File: src/rtl/bool_expr_sweeper.sv
// bool_expr_sweeper: drives an external four-input expression unit through all
// sixteen input vectors and counts how often each of its five outputs is 1.
// Each vector is held for SETTLE+1 cycles, then the outputs are sampled.
// Optional feature: define SWEEP_MISR_EN to add the 16-bit MISR signature
// output 'sig', computed over every sampled y.
module bool_expr_sweeper #(
  parameter int SETTLE = 0
) (
  input  logic        clk,
  input  logic        rst,
  input  logic        start,
  input  logic        abort,
  output logic        a,
  output logic        b,
  output logic        c,
  output logic        d,
  input  logic [4:0]  y,
  output logic [3:0]  vec_idx,
  output logic        busy,
  output logic        done,
  output logic [24:0] ones_cnt
`ifdef SWEEP_MISR_EN
  ,
  output logic [15:0] sig
`endif
);

  localparam logic [3:0] SETTLE_CYC = 4'(SETTLE);

  typedef enum logic [1:0] {IDLE, SWEEP, DONE} state_t;

  state_t      state_reg;
  logic [3:0]  vec_idx_reg;
  logic [3:0]  hold_reg;
  logic        busy_reg;
  logic        done_reg;
  logic [4:0]  cnt_reg [5];

  logic        start_acc;
  logic        sample;

  // A start is only honoured from IDLE, and a simultaneous abort vetoes it.
  assign start_acc = (state_reg == IDLE) && start && !abort;
  // Sample on the last hold cycle of a vector; an abort that edge suppresses it.
  assign sample    = (state_reg == SWEEP) && !abort && (hold_reg == SETTLE_CYC);

  // Sweep control: state, vector index, hold counter and registered flags.
  always_ff @(posedge clk) begin
    if (rst) begin
      state_reg   <= IDLE;
      vec_idx_reg <= 4'd0;
      hold_reg    <= 4'd0;
      busy_reg    <= 1'b0;
      done_reg    <= 1'b0;
    end else begin
      case (state_reg)
        IDLE: begin
          done_reg <= 1'b0;
          if (start_acc) begin
            state_reg   <= SWEEP;
            vec_idx_reg <= 4'd0;
            hold_reg    <= 4'd0;
            busy_reg    <= 1'b1;
          end
        end
        SWEEP: begin
          if (abort) begin
            state_reg <= IDLE;
            busy_reg  <= 1'b0;
          end else if (sample) begin
            hold_reg <= 4'd0;
            if (vec_idx_reg == 4'd15) begin
              // Last vector: vec_idx stays at 15 so the final drive remains visible.
              state_reg <= DONE;
              busy_reg  <= 1'b0;
              done_reg  <= 1'b1;
            end else begin
              vec_idx_reg <= vec_idx_reg + 4'd1;
            end
          end else begin
            hold_reg <= hold_reg + 4'd1;
          end
        end
        DONE: begin
          state_reg <= IDLE;
          done_reg  <= 1'b0;
        end
        default: begin
          state_reg <= IDLE;
          busy_reg  <= 1'b0;
          done_reg  <= 1'b0;
        end
      endcase
    end
  end

  // One ones-counter per expression output; at most 16 samples so 5 bits never wrap.
  generate
    for (genvar gi = 0; gi < 5; gi++) begin : g_cnt
      // Clear on reset or accepted start, accumulate y[gi] on each sample, else hold.
      always_ff @(posedge clk) begin
        if (rst || start_acc) begin
          cnt_reg[gi] <= 5'd0;
        end else if (sample) begin
          cnt_reg[gi] <= cnt_reg[gi] + {4'd0, y[gi]};
        end
      end
      assign ones_cnt[5*gi+4:5*gi] = cnt_reg[gi];
    end
  endgenerate

`ifdef SWEEP_MISR_EN
  logic [15:0] sig_reg;

  // CRC-16/CCITT style MISR: shift, feed back 0x1021, then fold in the sampled y.
  always_ff @(posedge clk) begin
    if (rst || start_acc) begin
      sig_reg <= 16'hFFFF;
    end else if (sample) begin
      sig_reg <= ({sig_reg[14:0], 1'b0} ^ (sig_reg[15] ? 16'h1021 : 16'h0000)) ^ {11'd0, y};
    end
  end

  assign sig = sig_reg;
`endif

  assign {a, b, c, d} = vec_idx_reg;
  assign vec_idx      = vec_idx_reg;
  assign busy         = busy_reg;
  assign done         = done_reg;

endmodule

File: config.mk
export PLATFORM = ihp-sg13g2
export DESIGN_NAME = bool_expr_sweeper
export DESIGN_NICKNAME = d
export VERILOG_FILES = /design/src/rtl/bool_expr_sweeper.sv
export SDC_FILE = /design/constraint.sdc
export NUM_CORES = 1
export LEC_CHECK = 0
export BUFFER_PORTS_ARGS = -buffer_cell sg13g2_buf_2
export CAP_MARGIN = 20
export CELL_PAD_IN_SITES_DETAIL_PLACEMENT = 2
export CELL_PAD_IN_SITES_GLOBAL_PLACEMENT = 2
export CORE_ASPECT_RATIO = 2
export CORE_UTILIZATION = 33
export CTS_CLUSTER_DIAMETER = 150
export DETAILED_ROUTE_END_ITERATION = 8
export GPL_TIMING_DRIVEN = 0
export PLACE_DENSITY_LB_ADDON = 0.1
export SYNTH_ARGS = -nofsm -noshare
export SYNTH_HDL_FRONTEND = slang
export SYNTH_SLANG_ARGS = --single-unit
File: constraint.sdc
create_clock -name clk -period 1.2 [get_ports clk]
set_clock_uncertainty 0.05 [all_clocks]
set_input_delay 0.24 -clock clk [delete_from_list [all_inputs] [get_ports clk]]
set_output_delay 0.24 -clock clk [all_outputs]
set_load 0.005 [all_outputs]
==> impl_summary.md, run 1 <==
Outcome
The flow ran to the end, but the final reports show violations. The final reports fail on setup timing.

Floorplanning
The flow inserted 0 tap cells. Once the floorplan was initialized, standard cells occupied 34.2% of the core. Measured along the y axis, the die boundary spans 182 um. The core outline area is 10500 um2. The width of the die is 109 um. The total I/O pin count is 44. The floorplan die area is 19800 um2. Row generation in the floorplan step produced 38 rows.

STA
The smallest clock period supported by the final layout is computed as 1.21 ns. The total setup violations reported at the end of the flow is 1. The worst pin sits at a relative slew slack of 92.4%.

The final critical-path setup slack is -0.0111 ns. The transition time of the tightest slew-check pin is 0.191 ns. The count of endpoints failing hold in the final timing report was 0. Setup repair after global routing could not meet its margin everywhere. The maximum frequency from static timing analysis is 0.826 GHz. The post-route fraction of the period consumed by the critical path is 101%. The number of max-fanout violations in the final report is 0. The final number of max-transition violations is 0. After routing, the total negative slack on setup checks comes to -0.0111 ns. The worst-case hold slack is 0.224 ns.

Synth
The warning count from the yosys run is 1. The synthesized design spends more area on one cell type than any other, namely sg13g2_dfrbpq_1. For this run, the register share of the synthesized area comes to 50.6%. The number of standard cells after synthesis is 212.

Among all cell types in the netlist, the one instantiated most often is sg13g2_dfrbpq_1. The synthesized netlist contains 26 unique library cells. The predominant post-synthesis flop cell is sg13g2_dfrbpq_1. The synthesized design contains 37 register bits. Counting instances in the post-synthesis netlist gives the leading cell types as sg13g2_dfrbpq_1, sg13g2_nor2_1, sg13g2_nand4_1.

In this run the mean area of a mapped cell was 16.9 um2. Yosys attributes the largest share of cell area to sg13g2_dfrbpq_1, sg13g2_xor2_1, sg13g2_nand4_1. The mapped cell area is 3580 um2. The top-area cell type share of the netlist area is 50.6%.

Clock tree
The quantity of hold-fixing buffers added after cts is 0. The number of sinks handled by clock tree synthesis is 37. The clock transition at the registers of the reported paths is 0.03 ns.

The CTS tree is built. The H-tree depth reported by CTS is 3. The buffer depth of the longest clock path is 2. Counting the buffers created by CTS gives 9.

CTS placed an instance of sg13g2_buf_8 at the clock tree root. The clock latency at the later pin of the worst-skew pair is 0.17 ns.

Min path
The hold-critical path depth is 2. For hold timing, the worst endpoint is vec_idx[0]$_SDFFE_PP0P_. The class of the worst hold path is primary input to flip-flop. The startpoint of the tightest hold check path is rst.

Placement
The number of buffer cells added on primary ports is 43. The HPWL reported at the end of detailed placement is 6.94 mm. Before CTS, the worst setup slack after placement is -0.511 ns.

After detailed placement, the total cell area comes to 4320 um2. Including well taps, the total number of placed cells is 303. Routability-driven placement finished with a final weighted congestion of 0.504.

Route
The average detailed-routed wire length per instance is 28.0 um. The post-route DRC violation count is 0. The detailed router placed 1856 vias in this run. The number of DRC markers in iteration 0 is 118. The residual antenna-violating net count after detailed routing is 0. The number of iterations in the first detailed-routing pass is 4. The overall routed net length is 9.33 mm.

The ratio of routed vias to standard cells is 5.57.

Finish
After the flow finishes, the layout carries non-filler instances totaling 333. In the final layout, the share of cells above drive strength 1 is 27.0%. With fillers left out, the area of the finished cells amounts to 5010 um2. The flip-flop count of the largest register, all copies and words added is 25.

The final cell utilization of the core is 47.8%. The final layout contains 341 nets. In the final layout, flip-flops and latches occupy 1820 um2. The antenna diode count is 0.

The area growth from synthesis to final layout is 39.8%. The area of the multi-input gates is 1630 um2. Counting the fill cells in the layout gives 702.

Worst setup path
The register-to-register setup slack is -0.01 ns. The data arrival time at the worst-slack endpoint is 1.22 ns. The family of cells with the greatest summed delay on the critical path is simple AND/OR/NAND/NOR gates. Among all stages on the critical path, the largest delay is contributed by sg13g2_dfrbpq_2. The type of element launching the critical path is a flip-flop. The largest stage delay on the critical path is 0.20 ns.

The worst setup path is captured at a flip-flop. In this run the critical register-to-register path is captured at cnt_reg[0][4]$_SDFFCE_PN0P_. The worst path required time is 1.21 ns.

The number of cells on the worst reg-to-reg path is 6. The worst setup path is of the flip-flop to flip-flop kind. The critical path goes through nor4_2 -> buf_8 -> buf_2 -> and3_2 -> nand3_1 -> mux2_1. The number of buffers and inverters on the critical path is 2. The highest fanout seen on the critical path is 4. The logic depth of the worst path, buffers included is 6.

The beginning of the worst register-to-register path is hold_reg[0]$_SDFFE_PP0P_.

Global route
The pin count of the biggest net entering global routing is 9. The wire length of the first global-routing pass is 14.1 mm. The leftover overflow at the end of global routing is 0. The number of antenna violations at the first check in global routing is 0. The number of global-route vias before repair is 1981. In the global route stage, overall resource usage came out at 6.74%.

Job
The count of maximum capacitance violations is 0.

Power and ir drop
For this design the ratio of total power to cell area is 551 nW/um2. After layout, the design draws a total of 2.76 mW. Summed over all cells, the static leakage comes to 359 nW. The worst-case IR drop observed on VDD is 1.99 mV.
final cells by class:
cell class	count	share of cell area (%)
Tie cell	37	5.36
Sequential cell	37	36.4
Multi-Input combinational cell	152	32.5
Timing Repair Buffer	74	16.6
Inverter	6	0.652
Buffer	15	3.98
Clock buffer	9	4.24
Clock inverter	3	0.326
cells by family after synthesis:
family	Yosys count	share of synthesized area, %
compound gates	16	4.30
other cells	1	0.203
xor+xnor	23	9.32
simple gates	109	29.3
mux	4	2.03
flops	37	50.6
buf+inv	22	4.25
report_power, final:
part           switching, mW  internal (mW)  total, mW
logic                 0.0911         0.0678      0.159
registers            0.00572           1.68       1.69
clock network          0.358          0.557      0.916
per-layer routing:
metal   GRT usage, %  wire, um
Metal2          20.3      5830
Metal3          8.09      3180
Metal4         0.339       314
Metal5             0         0
worst max path at each step:
| stage | start | to | slack, ns |
|---|---|---|---|
| final | hold_reg[0]$_SDFFE_PP0P_ | cnt_reg[0][4]$_SDFFCE_PN0P_ | -0.01 |
| after global routing | hold_reg[0]$_SDFFE_PP0P_ | cnt_reg[0][2]$_SDFFCE_PN0P_ | -0.06 |
| after CTS | hold_reg[1]$_SDFFE_PP0P_ | cnt_reg[3][1]$_SDFFCE_PN0P_ | 0.002 |
| after detailed placement | abort | hold_reg[3]$_SDFFE_PP0P_ | -0.51 |
| after global placement | abort | cnt_reg[3][1]$_SDFFCE_PN0P_ | -0.33 |
| after floorplan | hold_reg[0]$_SDFFE_PP0P_ | cnt_reg[2][0]$_SDFFCE_PN0P_ | 0.09 |
timing repair:
action,4_1_cts,5_1_grt
setup buffers,10,9
resized for setup,37,22
setup endpoints to repair,37,31
pin swaps,11,16
placed cells by master (no fill, tap or decap), types with 7 or more instances in the layout:
| cell | n |
|---|---|
| sg13g2_a21oi_1 | 7 |
| sg13g2_and2_1 | 11 |
| sg13g2_buf_1 | 19 |
| sg13g2_buf_2 | 52 |
| sg13g2_buf_8 | 20 |
| sg13g2_dfrbpq_1 | 32 |
| sg13g2_inv_1 | 9 |
| sg13g2_nand4_1 | 26 |
| sg13g2_nor2_1 | 32 |
| sg13g2_tiehi | 37 |
| sg13g2_xor2_1 | 21 |
Note: power is estimated with default switching activity, not from simulation.
==> run 2: changes to the inputs <==
Settings changed: CORE_UTILIZATION 33 to 39.
Clock period 1.2 ns to 1.52 ns, I/O delays scaled along.
==> run 2 against run 1 <==
Net effect:
- the run now ends clean
- design area is 9.5% lower
- total power fell by 31%
- final cell count shrank 4.5%
- critical path type unchanged
- largest cell class unchanged
==> impl_summary.md, run 2 (synthesis gave the netlist of run 1 again) <==
Clock tree
The buffer depth of the longest clock path was 2 (unchanged). The clock transition at the registers of the reported paths came to 0.04 ns (was 0.03 ns). The H-tree depth reported by CTS is 3 (unchanged).

The clock latency at the later pin of the worst-skew pair came to 0.23 ns (was 0.17 ns). The number of sinks handled by clock tree synthesis came to 37 (unchanged). The clock buffer count from CTS is 9 (unchanged). The CTS tree is built (unchanged). The quantity of hold-fixing buffers added after cts is 0 (unchanged). The cell chosen for the clock root is sg13g2_buf_4 (was sg13g2_buf_8).

Worst setup path
The data arrival time at the worst-slack endpoint came to 1.47 ns (was 1.22 ns). The highest fanout seen on the critical path came to 8 (was 4). The sum of buffers and inverters on the critical path was 4 (was 2).

Worst path cell trace: nor2_1 -> buf_2 -> buf_4 -> buf_1 -> buf_4 -> nand4_1 -> xor2_1 -> nor2_1 (was nor4_2 -> buf_8 -> buf_2 -> and3_2 -> nand3_1 -> mux2_1). The largest stage delay on the critical path is 0.20 ns (about the same). The worst path required time was 1.58 ns (was 1.21 ns). The beginning of the worst register-to-register path is state_reg[1]$_SDFFE_PP0P_ (was hold_reg[0]$_SDFFE_PP0P_). The kind of end point of the critical path is a flip-flop (unchanged). The type of element launching the critical path is a flip-flop (unchanged). The slowest cell on the critical path is sg13g2_dfrbpq_1 (was sg13g2_dfrbpq_2). The number of cells on the worst reg-to-reg path came to 8 (was 6). The register-to-register setup slack is 0.10 ns (was -0.01 ns).

The category of the critical setup timing path was flip-flop to flip-flop (unchanged). The family of cells with the greatest summed delay on the critical path is buffers and inverters (was simple AND/OR/NAND/NOR gates). The capturing point of the worst reg2reg path is cnt_reg[3][2]$_SDFFCE_PN0P_ (was cnt_reg[0][4]$_SDFFCE_PN0P_).

The logic depth of the worst path, buffers included was 8 (was 6).

Finish
The number of fillers in the final layout came to 601 (was 702). Most used cells in the layout excluding fill and tap cells: sg13g2_buf_2, sg13g2_dfrbpq_1, sg13g2_tiehi (was sg13g2_buf_2, sg13g2_tiehi, sg13g2_nor2_1, sg13g2_dfrbpq_1, sg13g2_nand4_1). The antenna diode count is 0 (unchanged).

The commonest non-fill, non-tap cell in the layout is sg13g2_buf_2 (unchanged). The area growth from synthesis to final layout was 26.5% (was 39.8%). The number of standard cells in the final layout excluding fillers was 318 (was 333). The flip-flop count of the largest register, all copies and words added was 25 (unchanged). The final cell utilization of the core is 51.0% (was 47.8%). The cell area after layout is 4530 um2 (was 5010 um2). The fraction of layout instances using a drive strength above 1 is 20.1% (was 27.0%). The final net count is 326 (was 341).

Min path
The hold-critical path depth is 2 (unchanged). The startpoint of the tightest hold check path is rst (unchanged). The class of the worst hold path is primary input to flip-flop (unchanged). The sink of the worst hold path is busy$_SDFFE_PP0P_ (was vec_idx[0]$_SDFFE_PP0P_).

Route
The ratio of routed vias to standard cells was 5.68 (was 5.57). The residual antenna-violating net count after detailed routing is 0 (unchanged). The number of iterations in the first detailed-routing pass is 4 (unchanged).

The overall via count from detail_route is 1806 (was 1856). The post-route DRC violation count is 0 (unchanged). The average detailed-routed wire length per instance came to 27.3 um (was 28.0 um). The overall routed net length was 8.69 mm (was 9.33 mm). The number of DRC markers in iteration 0 is 99 (was 118).

STA
The total setup violations reported at the end of the flow is 0 (was 1). The post-route fraction of the period consumed by the critical path is 93.2% (was 101%). The transition time of the tightest slew-check pin is 0.212 ns (was 0.191 ns). The final number of max-transition violations is 0 (unchanged). The number of max-fanout violations in the final report is 0 (unchanged). The final setup TNS is 0 ns (was -0.0111 ns). The worst slew slack as a fraction of its limit is 91.6% (was 92.4%). Setup repair after global routing missed its margin: yes (unchanged). The time the worst path needs with I/O delays and setup is 1.42 ns (was 1.21 ns).

The count of endpoints failing hold in the final timing report is 0 (unchanged). The final critical-path setup slack is 0.104 ns (was -0.0111 ns). The maximum frequency from static timing analysis is 0.706 GHz (was 0.826 GHz).

The worst-case hold slack is 0.222 ns (was 0.224 ns).

Global route
The total routing usage reported by global routing is 7.35% (was 6.74%). The number of global-route vias before repair is 1957 (was 1981). The number of antenna violations at the first check in global routing is 0 (unchanged). The wire length of the first global-routing pass is 13.5 mm (was 14.1 mm). The leftover overflow at the end of global routing is 0 (unchanged). The pin count of the biggest net entering global routing is 9 (unchanged).

Placement
The post-placement worst setup slack is -0.239 ns (was -0.511 ns). The routability congestion estimate from global placement is 0.490 (was 0.504). The cell total after placement is 303 (unchanged). The placed standard-cell area is 4320 um2 (unchanged).

The number of buffer cells added on primary ports was 43 (unchanged). The HPWL reported at the end of detailed placement is 6.63 mm (was 6.94 mm).

Floorplanning
The width of the die is 103 um (was 109 um). The floorplan die area was 17500 um2 (was 19800 um2). The standard-cell row count is 35 (was 38). The total I/O pin count is 44 (unchanged).

The number of tap instances is 0 (unchanged). The initial standard-cell utilization of the core is 40.3% (was 34.2%). The chip height is 171 um (was 182 um). The core outline area came to 8890 um2 (was 10500 um2).

Outcome
Run status: complete, no violations (was complete, but fails checks).

Job
The count of maximum capacitance violations came to 0 (unchanged).

Power and ir drop
The peak ir drop on the vdd network came to 5.72 mV (was 1.99 mV). The leakage power is 280 nW (was 359 nW). The power density over cell area is 418 nW/um2 (was 551 nW/um2).

The final total power is 1.90 mW (was 2.76 mW).
## run 2: cell count changes in the layout (fill, tap and decap cells not counted), moves of 3 or more
cell             before  now
sg13g2_buf_8         20    0
sg13g2_buf_4          5   14
sg13g2_dfrbpq_1      32   37
sg13g2_dfrbpq_2       5    0
sg13g2_buf_2         52   49
## run 2: report_power, final
part / total (mW) / switching, mW / internal, mW
combinational: 0.102 / 0.0693 / 0.0327
clock: 0.467 / 0.244 / 0.223
sequential: 1.33 / 0.00448 / 1.32
## run 2: cell type report
class                      instances  area [um2]  area share [%]
multi-input combinational        152        1610            35.5
timing repair buffer              58         539            11.9
sequential                        37        1810            40.0
clock buffer                       9         131            2.88
tie                               37         269            5.92
clock inverter                     3        16.3           0.360
inverter                           6        32.7           0.720
buffer                            16         123            2.72
## run 2: routing by layer
metal   track usage (%)  wire, um
Metal4            0.228       227
Metal3             8.76      3010
Metal2             22.5      5450
Metal5                0         0
## run 2: worst max-delay path by stage
stage,start,endpoint,slack (ns)
after floorplan,abort,cnt_reg[0][0]$_SDFFCE_PN0P_,0.35
after global placement,abort,cnt_reg[2][2]$_SDFFCE_PN0P_,-0.04
after detailed placement,abort,cnt_reg[1][1]$_SDFFCE_PN0P_,-0.24
after CTS,state_reg[1]$_SDFFE_PP0P_,cnt_reg[1][1]$_SDFFCE_PN0P_,0.01
after global routing,state_reg[1]$_SDFFE_PP0P_,cnt_reg[2][2]$_SDFFCE_PN0P_,-0.02
final,state_reg[1]$_SDFFE_PP0P_,cnt_reg[3][2]$_SDFFCE_PN0P_,0.10
## run 2: worst register-to-register path: stages, from the launching register on
cell and delay, ns:
sg13g2_dfrbpq_1 0.20, sg13g2_nor2_1 0.11, sg13g2_buf_2 0.15, sg13g2_buf_4 0.15
sg13g2_buf_1 0.13, sg13g2_buf_4 0.15, sg13g2_nand4_1 0.14, sg13g2_xor2_1 0.14
sg13g2_nor2_1 0.07
## run 2: what timing repair did
item / in CTS / in global routing
endpoints found under the setup margin: 21 / 20
pin swaps: 1 / 0
setup buffers: 3 / 0
gates resized for setup: 4 / 9
